This run uses the IHP SG13G2 PDK with a modified .lib file. The gates' delay, capacitance and power values were changed, so the results differ from those of the original IHP SG13G2. The other PDK files (.lef, .gds, wire RC) are unchanged.

**config.mk**
```make
export PLATFORM = ihp-sg13g2
export DESIGN_NAME = gym_char_mover_flat
export DESIGN_NICKNAME = d
export VERILOG_FILES = /design/src/rtl/gym_pkg.sv /design/src/rtl/gym_char_mover_if.sv /design/src/rtl/frame_tick_gen.sv /design/src/rtl/gym_char_mover.sv /design/src/flat_wrapper.sv
export SDC_FILE = /design/constraint.sdc
export NUM_CORES = 1
export LEC_CHECK = 0
export BUFFER_PORTS_ARGS = -buffer_cell sg13g2_buf_4
export CAP_MARGIN = 20
export CORE_AREA = 18 18 136 162
export DETAILED_ROUTE_END_ITERATION = 8
export DIE_AREA = 0 0 154 180
export LIB_FILES = /design/modified/sg13g2_stdcell_typ_1p20V_25C.lib
export MAX_ROUTING_LAYER = Metal4
export PLACE_DENSITY = 0.49
export SYNTH_ARGS = -nofsm -noshare
export SYNTH_HDL_FRONTEND = slang
export SYNTH_SLANG_ARGS = --single-unit
```
**constraint.sdc**
```tcl
create_clock -name Clk -period 4.33 [get_ports Clk]
set_clock_uncertainty 0.2 [all_clocks]
set_input_delay 0 -clock Clk [delete_from_list [all_inputs] [get_ports Clk]]
set_output_delay 0 -clock Clk [all_outputs]
set_load 0.01 [all_outputs]
```
**src/rtl/gym_pkg.sv**
```systemverilog
// Shared types and constants for the gym map movement logic.
//   dir_t          : facing/walk direction encoding shared with the renderer and bounds checker
//   KEY_*          : keycodes that request a walk
//   SCREEN_W/H     : visible area in pixels
//   mover_state_t  : movement controller states
//   decode_key()   : keycode to {valid, direction}
package gym_pkg;

  typedef enum logic [1:0] {
    DOWN  = 2'd0,
    UP    = 2'd1,
    LEFT  = 2'd2,
    RIGHT = 2'd3
  } dir_t;

  localparam logic [7:0] KEY_W = 8'h1A;
  localparam logic [7:0] KEY_S = 8'h16;
  localparam logic [7:0] KEY_A = 8'h04;
  localparam logic [7:0] KEY_D = 8'h07;

  localparam int unsigned SCREEN_W = 640;
  localparam int unsigned SCREEN_H = 480;

  typedef enum logic [1:0] {
    StIdle,
    StTurn,
    StWalk
  } mover_state_t;

  typedef struct packed {
    logic valid;
    dir_t dir;
  } key_dec_t;

  function automatic key_dec_t decode_key(input logic [7:0] key);
    key_dec_t dec;
    dec.valid = 1'b1;
    dec.dir   = UP;
    case (key)
      KEY_W:   dec.dir = UP;
      KEY_S:   dec.dir = DOWN;
      KEY_A:   dec.dir = LEFT;
      KEY_D:   dec.dir = RIGHT;
      default: dec.valid = 1'b0;
    endcase
    return dec;
  endfunction

endpackage

```
**src/rtl/gym_char_mover_if.sv**
```systemverilog
// Player movement bus between the keyboard/bounds-checker side and the mover.
//   keycode, move_en, atBounds           : towards the mover
//   direction, charxcurrpos, charycurrpos,
//   moving, walk_frame                   : from the mover to the bounds checker / sprite renderer
// modport slave is the mover; modport master is the surrounding gym logic.
interface gym_char_mover_if;

  logic [7:0] keycode;
  logic       move_en;
  logic       atBounds;
  logic [1:0] direction;
  logic [9:0] charxcurrpos;
  logic [9:0] charycurrpos;
  logic       moving;
  logic [1:0] walk_frame;

  modport master (
    output keycode,
    output move_en,
    output atBounds,
    input  direction,
    input  charxcurrpos,
    input  charycurrpos,
    input  moving,
    input  walk_frame
  );

  modport slave (
    input  keycode,
    input  move_en,
    input  atBounds,
    output direction,
    output charxcurrpos,
    output charycurrpos,
    output moving,
    output walk_frame
  );

endinterface

```
**src/rtl/frame_tick_gen.sv**
```systemverilog
// Rising-edge detector for the vsync-rate frame level.
//   i_clk        : system clock
//   i_reset      : synchronous active-high reset
//   i_frame_clk  : frame level, already synchronous to i_clk
//   o_frame_tick : one-cycle pulse on each rising edge of i_frame_clk
module frame_tick_gen (
  input  logic i_clk,
  input  logic i_reset,
  input  logic i_frame_clk,
  output logic o_frame_tick
);

  logic r_frame_clk_q;

  always_ff @(posedge i_clk) begin
    if (i_reset) begin
      r_frame_clk_q <= 1'b0;
    end else begin
      r_frame_clk_q <= i_frame_clk;
    end
  end

  assign o_frame_tick = i_frame_clk & ~r_frame_clk_q;

endmodule

```
**src/rtl/gym_char_mover.sv**
```systemverilog
// Player movement controller: turns a held key into a TILE_PX-pixel walk, one pixel per frame.
//   Clk       : system clock
//   Reset     : synchronous active-high reset
//   frame_clk : vsync-rate level; only its rising edge is used
//   bus       : slave side of gym_char_mover_if (key/enable/bounds in, position/facing/anim out)
module gym_char_mover
  import gym_pkg::*;
#(
  parameter int unsigned TILE_PX  = 16,
  parameter int unsigned ANIM_DIV = 4,
  parameter int unsigned START_X  = 224,
  parameter int unsigned START_Y  = 340
) (
  input  logic              Clk,
  input  logic              Reset,
  input  logic              frame_clk,
  gym_char_mover_if.slave   bus
);

  localparam int unsigned CntW = $clog2(TILE_PX) + 1;
  localparam int unsigned DivW = $clog2(ANIM_DIV) + 1;

  logic            w_frame_tick;
  key_dec_t        w_key;
  logic            w_at_edge;
  logic [9:0]      w_next_x;
  logic [9:0]      w_next_y;
  logic [CntW-1:0] w_cnt_inc;
  logic [DivW-1:0] w_div_inc;

  mover_state_t    r_state;
  dir_t            r_dir;
  logic [9:0]      r_x;
  logic [9:0]      r_y;
  logic            r_moving;
  logic [1:0]      r_walk_frame;
  logic [CntW-1:0] r_step_cnt;
  logic [DivW-1:0] r_anim_div;

  frame_tick_gen u_frame_tick_gen (
    .i_clk        (Clk),
    .i_reset      (Reset),
    .i_frame_clk  (frame_clk),
    .o_frame_tick (w_frame_tick)
  );

  assign w_key     = decode_key(bus.keycode);
  assign w_cnt_inc = r_step_cnt + 1'b1;
  assign w_div_inc = r_anim_div + 1'b1;

  // Candidate one-pixel step; w_at_edge blocks it so the 10-bit position never wraps.
  always_comb begin
    w_at_edge = 1'b0;
    w_next_x  = r_x;
    w_next_y  = r_y;
    case (r_dir)
      DOWN: begin
        w_at_edge = (r_y == 10'(SCREEN_H - 1));
        w_next_y  = r_y + 10'd1;
      end
      UP: begin
        w_at_edge = (r_y == 10'd0);
        w_next_y  = r_y - 10'd1;
      end
      LEFT: begin
        w_at_edge = (r_x == 10'd0);
        w_next_x  = r_x - 10'd1;
      end
      RIGHT: begin
        w_at_edge = (r_x == 10'(SCREEN_W - 1));
        w_next_x  = r_x + 10'd1;
      end
      default: ;
    endcase
  end

  always_ff @(posedge Clk) begin
    if (Reset) begin
      r_state      <= StIdle;
      r_dir        <= UP;
      r_x          <= 10'(START_X);
      r_y          <= 10'(START_Y);
      r_moving     <= 1'b0;
      r_walk_frame <= 2'd0;
      r_step_cnt   <= '0;
      r_anim_div   <= '0;
    end else begin
      case (r_state)
        StIdle: begin
          if (w_frame_tick && bus.move_en && w_key.valid) begin
            r_dir      <= w_key.dir;
            r_step_cnt <= '0;
            r_state    <= StTurn;
          end
        end
        // One settle cycle so atBounds reflects the newly latched direction.
        StTurn: begin
          r_state  <= StWalk;
          r_moving <= 1'b1;
        end
        StWalk: begin
          if (w_frame_tick && bus.move_en) begin
            if (bus.atBounds || w_at_edge) begin
              r_state      <= StIdle;
              r_moving     <= 1'b0;
              r_step_cnt   <= '0;
              r_walk_frame <= 2'd0;
              r_anim_div   <= '0;
            end else begin
              r_x        <= w_next_x;
              r_y        <= w_next_y;
              r_step_cnt <= w_cnt_inc;
              if (w_cnt_inc == CntW'(TILE_PX)) begin
                r_state      <= StIdle;
                r_moving     <= 1'b0;
                r_step_cnt   <= '0;
                r_walk_frame <= 2'd0;
                r_anim_div   <= '0;
              end else if (w_div_inc == DivW'(ANIM_DIV)) begin
                r_anim_div   <= '0;
                r_walk_frame <= r_walk_frame + 2'd1;
              end else begin
                r_anim_div <= w_div_inc;
              end
            end
          end
        end
        default: begin
          r_state  <= StIdle;
          r_moving <= 1'b0;
        end
      endcase
    end
  end

  assign bus.direction    = r_dir;
  assign bus.charxcurrpos = r_x;
  assign bus.charycurrpos = r_y;
  assign bus.moving       = r_moving;
  assign bus.walk_frame   = r_walk_frame;

endmodule

```
**src/flat_wrapper.sv**
```systemverilog
// flat-port wrapper written by rule: the top's interface ports become plain ports
module gym_char_mover_flat import gym_pkg::*;
#(
  parameter int unsigned TILE_PX  = 16,
  parameter int unsigned ANIM_DIV = 4,
  parameter int unsigned START_X  = 224,
  parameter int unsigned START_Y  = 340
)
  (Clk, Reset, frame_clk, bus_keycode, bus_move_en, bus_atBounds, bus_direction, bus_charxcurrpos, bus_charycurrpos, bus_moving, bus_walk_frame);
  gym_char_mover_if bus_i ();
  input  logic Clk;
  input  logic Reset;
  input  logic frame_clk;
  input wire logic [$bits(bus_i.keycode)-1:0] bus_keycode;
  input wire logic [$bits(bus_i.move_en)-1:0] bus_move_en;
  input wire logic [$bits(bus_i.atBounds)-1:0] bus_atBounds;
  output wire logic [$bits(bus_i.direction)-1:0] bus_direction;
  output wire logic [$bits(bus_i.charxcurrpos)-1:0] bus_charxcurrpos;
  output wire logic [$bits(bus_i.charycurrpos)-1:0] bus_charycurrpos;
  output wire logic [$bits(bus_i.moving)-1:0] bus_moving;
  output wire logic [$bits(bus_i.walk_frame)-1:0] bus_walk_frame;
  assign bus_i.keycode = bus_keycode;
  assign bus_i.move_en = bus_move_en;
  assign bus_i.atBounds = bus_atBounds;
  assign bus_direction = bus_i.direction;
  assign bus_charxcurrpos = bus_i.charxcurrpos;
  assign bus_charycurrpos = bus_i.charycurrpos;
  assign bus_moving = bus_i.moving;
  assign bus_walk_frame = bus_i.walk_frame;
  gym_char_mover #(.TILE_PX(TILE_PX), .ANIM_DIV(ANIM_DIV), .START_X(START_X), .START_Y(START_Y)) u_core (.Clk(Clk), .Reset(Reset), .frame_clk(frame_clk), .bus(bus_i));
endmodule
```
**ihp-sg13g2_excerpts/config.mk**
```make
# Some lines of ihp-sg13g2/config.mk
# The design's config.mk overrides what is set with ?=.
export DONT_USE_CELLS += \
sg13g2_lgcp_1 \
sg13g2_sighold \
sg13g2_slgcp_1 \
sg13g2_dfrbp_2
export IO_PLACER_V ?= Metal2
export IO_PLACER_H ?= Metal3
export CORE_MARGIN ?= 17.5
export PLACE_DENSITY ?= 0.65
export MIN_ROUTING_LAYER    ?= Metal2
export MAX_ROUTING_LAYER    ?= Metal5
```
**ihp-sg13g2_excerpts/tech.lef**
```lef
# Some lines of ihp-sg13g2/lef/sg13g2_tech.lef
LAYER Metal2
  TYPE ROUTING ;
  DIRECTION VERTICAL ;
  PITCH 0.48 ;
  WIDTH 0.20 ;
END Metal2
LAYER Metal3
  TYPE ROUTING ;
  DIRECTION HORIZONTAL ;
  PITCH 0.42 ;
  WIDTH 0.20 ;
END Metal3
LAYER Metal4
  TYPE ROUTING ;
  DIRECTION VERTICAL ;
  PITCH 0.48 ;
  WIDTH 0.20 ;
END Metal4
LAYER Metal5
  TYPE ROUTING ;
  DIRECTION HORIZONTAL ;
  PITCH 0.42 ;
  WIDTH 0.20 ;
END Metal5
# Some lines of ihp-sg13g2/lef/sg13g2_stdcell.lef
SITE CoreSite
  CLASS CORE ;
  SIZE 0.48 BY 3.78 ;
END CoreSite
```
**ihp-sg13g2_excerpts/setRC.tcl**
```tcl
# Some lines of ihp-sg13g2/setRC.tcl
# kohm/um and pF/um, for estimates until the routed wires are extracted.
set_layer_rc -layer Metal2 -resistance 2.53519E-03 -capacitance 1.69121E-04
set_layer_rc -layer Metal3 -resistance 1.54329E-03 -capacitance 1.82832E-04
set_layer_rc -layer Metal4 -resistance 6.31424E-04 -capacitance 1.66454E-04
set_layer_rc -layer Metal5 -resistance 6.84051E-04 -capacitance 8.57431E-05
set_wire_rc -signal -resistance 2.07259E-03 -capacitance 1.73072E-04
set_wire_rc -clock -resistance 2.48603E-03 -capacitance 1.44812E-04
```
**ihp-sg13g2_excerpts/modified/cells.lib**
```liberty
/* modified .lib (not the original values) */
/* Excerpt of the modified library that the flow read. Cells: for some kinds of gate, the type with
   the most total area after synthesis. It also covers part of the worst setup path after layout.
   Delay tables are given for some arcs of that path, cut to the rows and columns near its slews and
   loads. Of an arc's conditions, only those that set its delay on the path are kept. The other
   tables are samples, cut to their first index points. Other cells, attributes and tables are
   omitted. */
/* /design/modified/sg13g2_stdcell_typ_1p20V_25C.lib (modified) */
library (sg13g2_stdcell_typ_1p20V_25C) {
  delay_model : table_lookup;
  capacitive_load_unit (1,pf);
  leakage_power_unit : "1pW";
  time_unit : "1ns";
  voltage_unit : "1V";
  nom_voltage : 1.2;
  power_lut_template (POWER_7x7ds1) {
    variable_1 : input_transition_time;
    variable_2 : total_output_net_capacitance;
  }
  lu_table_template (TIMING_DELAY_7x7ds1) {
    variable_1 : input_net_transition;
    variable_2 : total_output_net_capacitance;
  }
  power_lut_template (passive_POWER_7x1ds1) {
    variable_1 : input_transition_time;
  }
  cell (sg13g2_a21oi_1) {
    area : 9.072;
    cell_leakage_power : 114.477;
    pin (Y) {
      direction : "output";
      function : "!((A1*A2)+B1)";
    }
    pin (A1) {
      direction : "input";
      capacitance : 0.00262211;
    }
    pin (A2) {
      direction : "input";
      capacitance : 0.00265306;
    }
    pin (B1) {
      direction : "input";
      capacitance : 0.00250411;
    }
  }
  cell (sg13g2_a221oi_1) {
    area : 14.5152;
    pin (Y) {
      direction : "output";
      function : "!((A1*A2)+(B1*B2)+C1)";
      timing () {
        related_pin : "A1";
        timing_sense : negative_unate;
        timing_type : combinational;
        when : "(A2 * !B1 * !B2 * !C1)";
        cell_fall (TIMING_DELAY_7x7ds1) {
          index_1 ("0.3294, 0.6408, 1.263");
          index_2 ("0.001, 0.0234");
          values ( \
            "0.164992, 0.329866", \
            "0.221287, 0.436175", \
            "0.29663, 0.587349" \
          );
        }
      }
    }
    pin (A1) {
      direction : "input";
      capacitance : 0.0025809;
    }
    pin (A2) {
      direction : "input";
      capacitance : 0.00261215;
    }
    pin (B1) {
      direction : "input";
      capacitance : 0.00254434;
    }
    pin (B2) {
      direction : "input";
      capacitance : 0.00262791;
    }
    pin (C1) {
      direction : "input";
      capacitance : 0.00248463;
    }
  }
  cell (sg13g2_and2_1) {
    area : 9.072;
    cell_leakage_power : 130.73;
    pin (X) {
      direction : "output";
      function : "(A*B)";
    }
    pin (A) {
      direction : "input";
      capacitance : 0.00239001;
    }
    pin (B) {
      direction : "input";
      capacitance : 0.00238395;
    }
  }
  cell (sg13g2_and3_1) {
    area : 12.7008;
    pin (X) {
      direction : "output";
      function : "(A*B*C)";
      timing () {
        related_pin : "A";
        timing_sense : positive_unate;
        timing_type : combinational;
        cell_fall (TIMING_DELAY_7x7ds1) {
          index_1 ("0.0966, 0.174");
          index_2 ("0.0234, 0.039, 0.0648");
          values ( \
            "0.175044, 0.215061, 0.280632", \
            "0.202312, 0.242477, 0.308102" \
          );
        }
      }
    }
    pin (A) {
      direction : "input";
      capacitance : 0.00238358;
    }
    pin (B) {
      direction : "input";
      capacitance : 0.00236355;
    }
    pin (C) {
      direction : "input";
      capacitance : 0.00237113;
    }
  }
  cell (sg13g2_buf_1) {
    area : 7.2576;
    pin (X) {
      direction : "output";
      function : "A";
      timing () {
        related_pin : "A";
        timing_sense : positive_unate;
        timing_type : combinational;
        cell_fall (TIMING_DELAY_7x7ds1) {
          index_1 ("0.0966, 0.174, 0.3294, 0.6408");
          index_2 ("0.0234, 0.039");
          values ( \
            "0.16772, 0.20896", \
            "0.192888, 0.234256", \
            "0.229615, 0.270871", \
            "0.279981, 0.321279" \
          );
        }
      }
    }
    pin (A) {
      direction : "input";
      capacitance : 0.00235393;
    }
  }
  cell (sg13g2_buf_2) {
    area : 9.072;
    cell_leakage_power : 208.777;
    pin (X) {
      direction : "output";
      function : "A";
    }
    pin (A) {
      direction : "input";
      capacitance : 0.00272403;
    }
  }
  cell (sg13g2_dfrbpq_1) {
    area : 48.9888;
    cell_leakage_power : 607.514;
    pin (Q) {
      direction : "output";
      function : "IQ";
      timing () {
        related_pin : "CLK";
        timing_sense : non_unate;
        timing_type : rising_edge;
        cell_fall (TIMING_DELAY_7x7ds1) {
          index_1 ("0.0186, 0.0966, 0.174");
          index_2 ("0.0234, 0.039");
          values ( \
            "0.355501, 0.414343", \
            "0.41965, 0.478725", \
            "0.462582, 0.521592" \
          );
        }
      }
    }
    pin (CLK) {
      direction : "input";
      capacitance : 0.00202187;
      internal_power () {
        rise_power (passive_POWER_7x1ds1) {
          index_1 ("0.0186, 0.0966");
          values ( \
            "0.00994212, 0.00959445" \
          );
        }
      }
    }
    pin (D) {
      direction : "input";
      capacitance : 0.00103632;
    }
    pin (RESET_B) {
      direction : "input";
      capacitance : 0.00371326;
    }
    ff (IQ,IQN) {
      clear : "RESET_B'";
      clocked_on : "CLK";
      next_state : "D";
    }
  }
  cell (sg13g2_inv_1) {
    area : 5.4432;
    cell_leakage_power : 64.2633;
    pin (Y) {
      direction : "output";
      function : "!(A)";
      timing () {
        related_pin : "A";
        timing_sense : negative_unate;
        timing_type : combinational;
        cell_rise (TIMING_DELAY_7x7ds1) {
          index_1 ("0.0186, 0.0966");
          index_2 ("0.001, 0.0234, 0.039");
          values ( \
            "0.0283793, 0.117158, 0.176829", \
            "0.0549701, 0.175783, 0.237832" \
          );
        }
      }
    }
    pin (A) {
      direction : "input";
      capacitance : 0.00215059;
    }
  }
  cell (sg13g2_mux2_1) {
    area : 18.144;
    cell_leakage_power : 408.923;
    pin (X) {
      direction : "output";
      function : "(!S*A0)+(S*A1)";
      timing () {
        related_pin : "A0";
        timing_sense : positive_unate;
        timing_type : combinational;
        cell_rise (TIMING_DELAY_7x7ds1) {
          index_1 ("0.0186, 0.0966");
          index_2 ("0.001, 0.0234");
          values ( \
            "0.118977, 0.225328", \
            "0.172459, 0.279311" \
          );
        }
      }
    }
    pin (A0) {
      direction : "input";
      capacitance : 0.00197419;
    }
    pin (A1) {
      direction : "input";
      capacitance : 0.00204807;
    }
    pin (S) {
      direction : "input";
      capacitance : 0.00358572;
    }
  }
  cell (sg13g2_nand3_1) {
    area : 9.072;
    cell_leakage_power : 95.0314;
    pin (Y) {
      direction : "output";
      function : "!(A*B*C)";
      timing () {
        related_pin : "A";
        timing_sense : negative_unate;
        timing_type : combinational;
        cell_rise (TIMING_DELAY_7x7ds1) {
          index_1 ("0.0186, 0.0966");
          index_2 ("0.001, 0.0234, 0.039");
          values ( \
            "0.0404774, 0.141232, 0.209549", \
            "0.0778848, 0.209141, 0.279655" \
          );
        }
      }
      internal_power () {
        related_pin : "C";
        rise_power (POWER_7x7ds1) {
          index_1 ("0.0186, 0.0966");
          index_2 ("0.001, 0.0234");
          values ( \
            "0.00183941, 0.00184873", \
            "0.00167336, 0.00176529" \
          );
        }
      }
    }
    pin (A) {
      direction : "input";
      capacitance : 0.00201584;
    }
    pin (B) {
      direction : "input";
      capacitance : 0.00210664;
    }
    pin (C) {
      direction : "input";
      capacitance : 0.00208542;
    }
  }
  cell (sg13g2_nor2_1) {
    area : 7.2576;
    cell_leakage_power : 107.801;
    pin (Y) {
      direction : "output";
      function : "!(A+B)";
    }
    pin (A) {
      direction : "input";
      capacitance : 0.00282783;
    }
    pin (B) {
      direction : "input";
      capacitance : 0.00271473;
    }
  }
  cell (sg13g2_nor3_1) {
    area : 9.072;
    pin (Y) {
      direction : "output";
      function : "!(A+B+C)";
      timing () {
        related_pin : "B";
        timing_sense : negative_unate;
        timing_type : combinational;
        cell_fall (TIMING_DELAY_7x7ds1) {
          index_1 ("0.174, 0.3294");
          index_2 ("0.001, 0.0234");
          values ( \
            "0.0999404, 0.222187", \
            "0.129465, 0.296603" \
          );
        }
      }
    }
    pin (A) {
      direction : "input";
      capacitance : 0.00280021;
    }
    pin (B) {
      direction : "input";
      capacitance : 0.0028107;
    }
    pin (C) {
      direction : "input";
      capacitance : 0.00269585;
    }
  }
  cell (sg13g2_o21ai_1) {
    area : 9.072;
    cell_leakage_power : 178.562;
    pin (Y) {
      direction : "output";
      function : "!((A1+A2)*B1)";
      timing () {
        related_pin : "A1";
        timing_sense : negative_unate;
        timing_type : combinational;
        cell_rise (TIMING_DELAY_7x7ds1) {
          index_1 ("0.0186, 0.0966, 0.174");
          index_2 ("0.001, 0.0234");
          values ( \
            "0.0675099, 0.225863", \
            "0.0963018, 0.258592", \
            "0.115023, 0.286603" \
          );
        }
      }
    }
    pin (A1) {
      direction : "input";
      capacitance : 0.00313554;
    }
    pin (A2) {
      direction : "input";
      capacitance : 0.00310676;
    }
    pin (B1) {
      direction : "input";
      capacitance : 0.00298496;
    }
  }
  cell (sg13g2_or3_1) {
    area : 12.7008;
    cell_leakage_power : 190.2;
    pin (X) {
      direction : "output";
      function : "(A+B+C)";
      timing () {
        related_pin : "A";
        timing_sense : positive_unate;
        timing_type : combinational;
        cell_rise (TIMING_DELAY_7x7ds1) {
          index_1 ("0.0186, 0.0966");
          index_2 ("0.001, 0.0234");
          values ( \
            "0.0845689, 0.173178", \
            "0.138129, 0.227255" \
          );
        }
      }
    }
    pin (A) {
      direction : "input";
      capacitance : 0.00210133;
    }
    pin (B) {
      direction : "input";
      capacitance : 0.00204738;
    }
    pin (C) {
      direction : "input";
      capacitance : 0.00194649;
    }
  }
  cell (sg13g2_tiehi) {
    area : 7.2576;
    cell_leakage_power : 45.8722;
    pin (L_HI) {
      direction : "output";
      function : "1";
    }
  }
  cell (sg13g2_xor2_1) {
    area : 14.5152;
    cell_leakage_power : 242.11;
    pin (X) {
      direction : "output";
      function : "(A^B)";
      timing () {
        related_pin : "A";
        timing_sense : non_unate;
        timing_type : combinational;
        cell_rise (TIMING_DELAY_7x7ds1) {
          index_1 ("0.0186, 0.0966");
          index_2 ("0.001, 0.0234, 0.039");
          values ( \
            "0.0992473, 0.322227, 0.474946", \
            "0.147604, 0.378166, 0.531382" \
          );
        }
      }
      internal_power () {
        related_pin : "B";
        rise_power (POWER_7x7ds1) {
          index_1 ("0.0186, 0.0966, 0.174");
          index_2 ("0.001, 0.0234, 0.039");
          values ( \
            "0.0062341, 0.00586677, 0.00567686", \
            "0.00562273, 0.00557403, 0.00545133", \
            "0.00548618, 0.00550476, 0.00541472" \
          );
        }
      }
    }
    pin (A) {
      direction : "input";
      capacitance : 0.00471112;
    }
    pin (B) {
      direction : "input";
      capacitance : 0.0042112;
    }
  }
}
```
The following results are with the modified .lib, not the original.
Cells and area after synthesis, for the excerpt's cell types
Cells by type
  dfrbpq_1: count 36, area of all instances 1763.6 µm²
  xor2_1: count 16, area of all instances 232.2 µm²
  nand3_1: count 24, area of all instances 217.7 µm²
  nor2_1: count 20, area of all instances 145.2 µm²
  nor3_1: count 14, area of all instances 127.0 µm²
  o21ai_1: count 13, area of all instances 117.9 µm²
  a21oi_1: count 12, area of all instances 108.9 µm²
  and2_1: count 8, area of all instances 72.6 µm²
  mux2_1: count 4, area of all instances 72.6 µm²
  or3_1: count 5, area of all instances 63.5 µm²
  inv_1: count 11, area of all instances 59.9 µm²
  and3_1: count 4, area of all instances 50.8 µm²
  buf_2: count 5, area of all instances 45.4 µm²
  buf_1: count 5, area of all instances 36.3 µm²
  a221oi_1: count 2, area of all instances 29.0 µm²
  tiehi: count 1, area of all instances 7.3 µm²
  types not in the excerpt (15): count 90, area of all instances 928.8 µm²
  all cells: count 270, area of all instances 4078.6 µm²

Cell delays on the worst setup path of the routed design
Extracted parasitics: loads include the wires, and delays are computed at the effective capacitance, not at the whole load.
Start of the path
  path type: register to register
  clock arrival at the launching flip-flop: 0.2087 ns
Arc by arc
  dfrbpq_1: timing arc CLK -> Q, edge in and out rise -> fall, input wire delay 0.0000 ns, input slew 0.0319 ns, load 0.0347 pF, cell delay 0.4089 ns, output arrival 0.6176 ns
  nor4_1: timing arc A -> Y, edge in and out fall -> rise, input wire delay 0.0001 ns, input slew 0.1897 ns, load 0.0240 pF, cell delay 0.6134 ns, output arrival 1.2312 ns
  a221oi_1: timing arc A1 -> Y, edge in and out rise -> fall, input wire delay 0.0003 ns, input slew 0.6194 ns, load 0.0153 pF, cell delay 0.3522 ns, output arrival 1.5837 ns
  buf_1: timing arc A -> X, edge in and out fall -> fall, input wire delay 0.0001 ns, input slew 0.2631 ns, load 0.0344 pF, cell delay 0.2426 ns, output arrival 1.8264 ns
  and3_1: timing arc A -> X, edge in and out fall -> fall, input wire delay 0.0012 ns, input slew 0.1346 ns, load 0.0298 pF, cell delay 0.2045 ns, output arrival 2.0320 ns
  nor3_1: timing arc C -> Y, edge in and out fall -> rise, input wire delay 0.0005 ns, input slew 0.1147 ns, load 0.0101 pF, cell delay 0.2359 ns, output arrival 2.2684 ns
  nor3_1: timing arc B -> Y, edge in and out rise -> fall, input wire delay 0.0001 ns, input slew 0.2658 ns, load 0.0054 pF, cell delay 0.1464 ns, output arrival 2.4150 ns
End of the path
  data arrival time: 2.4150 ns
  data required time: 4.1022 ns
  path slack: 1.6872 ns

The following results are with the modified .lib, not the original.
==> qor.txt <==
Hold_ws -> 55.8 ps
Metal3 GRT Util -> 0.0650
Gr busiest metal -> Metal2
RSZ-0062 raised after global routing -> false
Critical Path Fanout Max -> 8
DRT antenna net count -> 0
Wire per inst -> 22.7 um
Cell variety after synth -> 31
Final WS setup -> 1690 ps
Cell Area, Synth -> 4080 sq um
Die area -> 27700 sq um
DP Worst Slack -> 1710 ps
Clock sinks -> 36
Syn_area_per_cell -> 15.1 sq um
Number of CTS-inserted buffers -> 9
Final Hold Viols -> 0
PortBufs -> 37
Max-fanout violation count -> 0
Period utilization -> 0.610
Worst Tran Pin Value -> 619 ps
Cells along the critical path -> nor4_1, a221oi_1, buf_1, and3_1, nor3_1, nor3_1
DP HPWL -> 6.22 mm
Slowest cell delay on critical path -> 610 ps
Startpoint Class -> register
Number of DRC markers in iteration 0 -> 113
Total leakage power -> 596 nW
CP dominant cell by count -> nor3_1
Area growth syn-to-layout -> 26.6%
H-Tree Depth -> 3
Final min period -> 2640 ps
Final setup violation count -> 0
Max VDD drop -> 1440 uV
Vias per Instance -> 5.79
Nets@finish -> 373
Top delay family on crit path -> simple AND/OR/NAND/NOR gates
DR pass1 iterations -> 4
Count of standard-cell rows -> 37
Worst Hold Class -> in -> reg
Final setup TNS -> 0 ps
Number of gates resized after cts -> 0
Ys Warns -> 1
Die Span Y -> 180 um
Worst Path Required -> 4100 ps
Worst setup EP type -> register
Starting Density -> 0.248
Root Driver -> buf_8
Drt drc -> 0
Metal2 Use GR -> 0.106
Vias in the first global route -> 2108
Flops & latches, synth -> 36
Initial antenna violation count -> 0
Largest net degree at the start of global routing -> 9
Critical path's slowest cell -> nor4_1
Core ar. -> 16400 sq um
Outcome -> complete, no violations
Clock buffer depth -> 2
Relative slew margins -> 0.753
Sequential-to-total area share from yosys stat -> 0.432
Finished Layout Cells -> 362
Setup bufs post-CTS -> 0
Total gr overflow -> 0
Setup CP Type -> reg -> reg
Vias -> 2095
Max-slew violation count -> 0
Clock latency at the later pin of the worst-skew pair -> 210 ps
Power Dens Cells -> 130 nW/um^2
Layout cell share with drive strength beyond 1 -> 0.135
Crit path DAT -> 2420 ps
Routed WL -> 8.22 mm
RePlAce Congestion -> 0.568
CTS tree -> built
Die Wd -> 154 um
Post-synthesis cell count -> 270
IO Pins -> 38
Global-route wire length before repair -> 13.2 mm
All-layer global routing usage -> 0.0582
FMAX -> 378 MHz
N_diodes -> 0
Placed cell count -> 346
Metal4 Use GR -> 0.00129
Max-Cap Viols -> 0
CTS clock-pin slew for the worst setup and hold paths -> 30 ps
Worst path bufs/invs -> 1
Tapcells -> 0
## logic make-up (layout without fill, tap and decap cells)
logic type	Yosys count	in the layout	synth area share
buffers and inverters	23	80	0.0400
XOR/XNOR	25	25	0.0890
flip-flops	36	36	0.432
other	1	36	0.00178
multiplexers	4	4	0.0178
AO/OA/AOI/OAI	33	33	0.0791
AND/OR/NAND/NOR	148	148	0.340
## worst reg2reg max path, delay by kind of cell (launching register included)
kind | cells | stage delay, ps
buffers and inverters | 1 | 240
AO/OA/AOI/OAI | 1 | 350
flip-flops | 1 | 410
AND/OR/NAND/NOR | 4 | 1210
## flip-flops by register name, summed over array words and instances (netlist names)
name / count
u_core.bus.charxcurrpos: 10
u_core.bus.charycurrpos: 10
u_core.r_step_cnt: 5
u_core.r_anim_div: 3
u_core.bus.direction: 2
u_core.bus.walk_frame: 2
u_core.r_state: 2
u_core.bus.moving: 1
u_core.u_frame_tick_gen.r_frame_clk_q: 1
## synth_stat cells
cell type,n,area [sq um]
a21o_1,1,12.7
a21oi_1,12,109
a221oi_1,2,29.0
a22oi_1,5,54.2
and2_1,8,72.6
and3_1,4,50.8
and4_1,3,43.5
buf_1,5,36.3
buf_2,5,45.4
buf_4,1,14.5
dfrbpq_1,36,1760
inv_1,11,59.9
inv_2,1,7.26
mux2_1,4,72.6
nand2_1,18,131
nand2b_1,13,118
nand2b_2,1,14.5
nand3_1,24,218
nand3b_1,3,38.1
nand4_1,16,174
nor2_1,20,145
nor2_2,1,10.9
nor2b_1,5,45.4
nor3_1,14,127
nor4_1,9,98.0
o21ai_1,13,118
or2_1,4,36.3
or3_1,5,63.5
tiehi,1,7.26
xnor2_1,9,131
xor2_1,16,232
## where the power goes
group          total [mW]  internal, mW  switching (mW)
clock               0.254         0.165          0.0881
sequential          0.396         0.396        0.000103
combinational      0.0224        0.0111          0.0112
## placed cells by master, fill, tap and decap left out, types with 13 or more instances in the layout
cell      count
buf_4        37
dfrbpq_1     36
tiehi        36
nand3_1      24
nor2_1       20
nand2_1      18
nand4_1      16
xor2_1       16
inv_1        15
buf_1        15
nor3_1       14
nand2b_1     13
o21ai_1      13
## routing by layer
| metal | wire (um) | part of all wire |
|---|---|---|
| Metal5 | 0 | 0 |
| Metal4 | 301 | 0.037 |
| Metal3 | 3530 | 0.43 |
| Metal2 | 4390 | 0.53 |
## stage by stage
stage                     total power [mW]  instance area (sq um)  utilization
after floorplan                      0.410                   4330            -
after global placement               0.420                   4880        0.297
after detailed placement             0.420                   4880        0.297
after CTS                            0.682                   5170        0.314
after global routing                 0.698                   5170        0.314
final                                0.672                   5170        0.314
## path summary, 6_finish.rpt
check	start	to	slack (ps)	depth (start not counted)
worst max-delay path	u_core.bus.charxcurrpos[0]	u_core.bus.moving	1690	6
worst min-delay path	bus_keycode[0]	u_core.bus.direction[0]	60	4
worst max register to register	u_core.bus.charxcurrpos[0]	u_core.bus.moving	1690	6
worst min register to register	u_core.r_step_cnt[4]	u_core.r_step_cnt[4]	270	2
## cell type report
| type | count | area [sq um] |
|---|---|---|
| clock inverter | 4 | 21.8 |
| timing repair buffer | 55 | 695 |
| tie | 36 | 261 |
| inverter | 12 | 67.1 |
| fill | 1125 | 11300 |
| clock buffer | 9 | 212 |
| multi-input combinational | 210 | 2140 |
| sequential | 36 | 1760 |
## repair_timing
item,4_1_cts,5_1_grt
endpoints found under the setup margin,0,0
endpoints found under the hold margin,10,0
hold buffers,3,0
No activity file was read; power rests on OpenSTA's default activity.
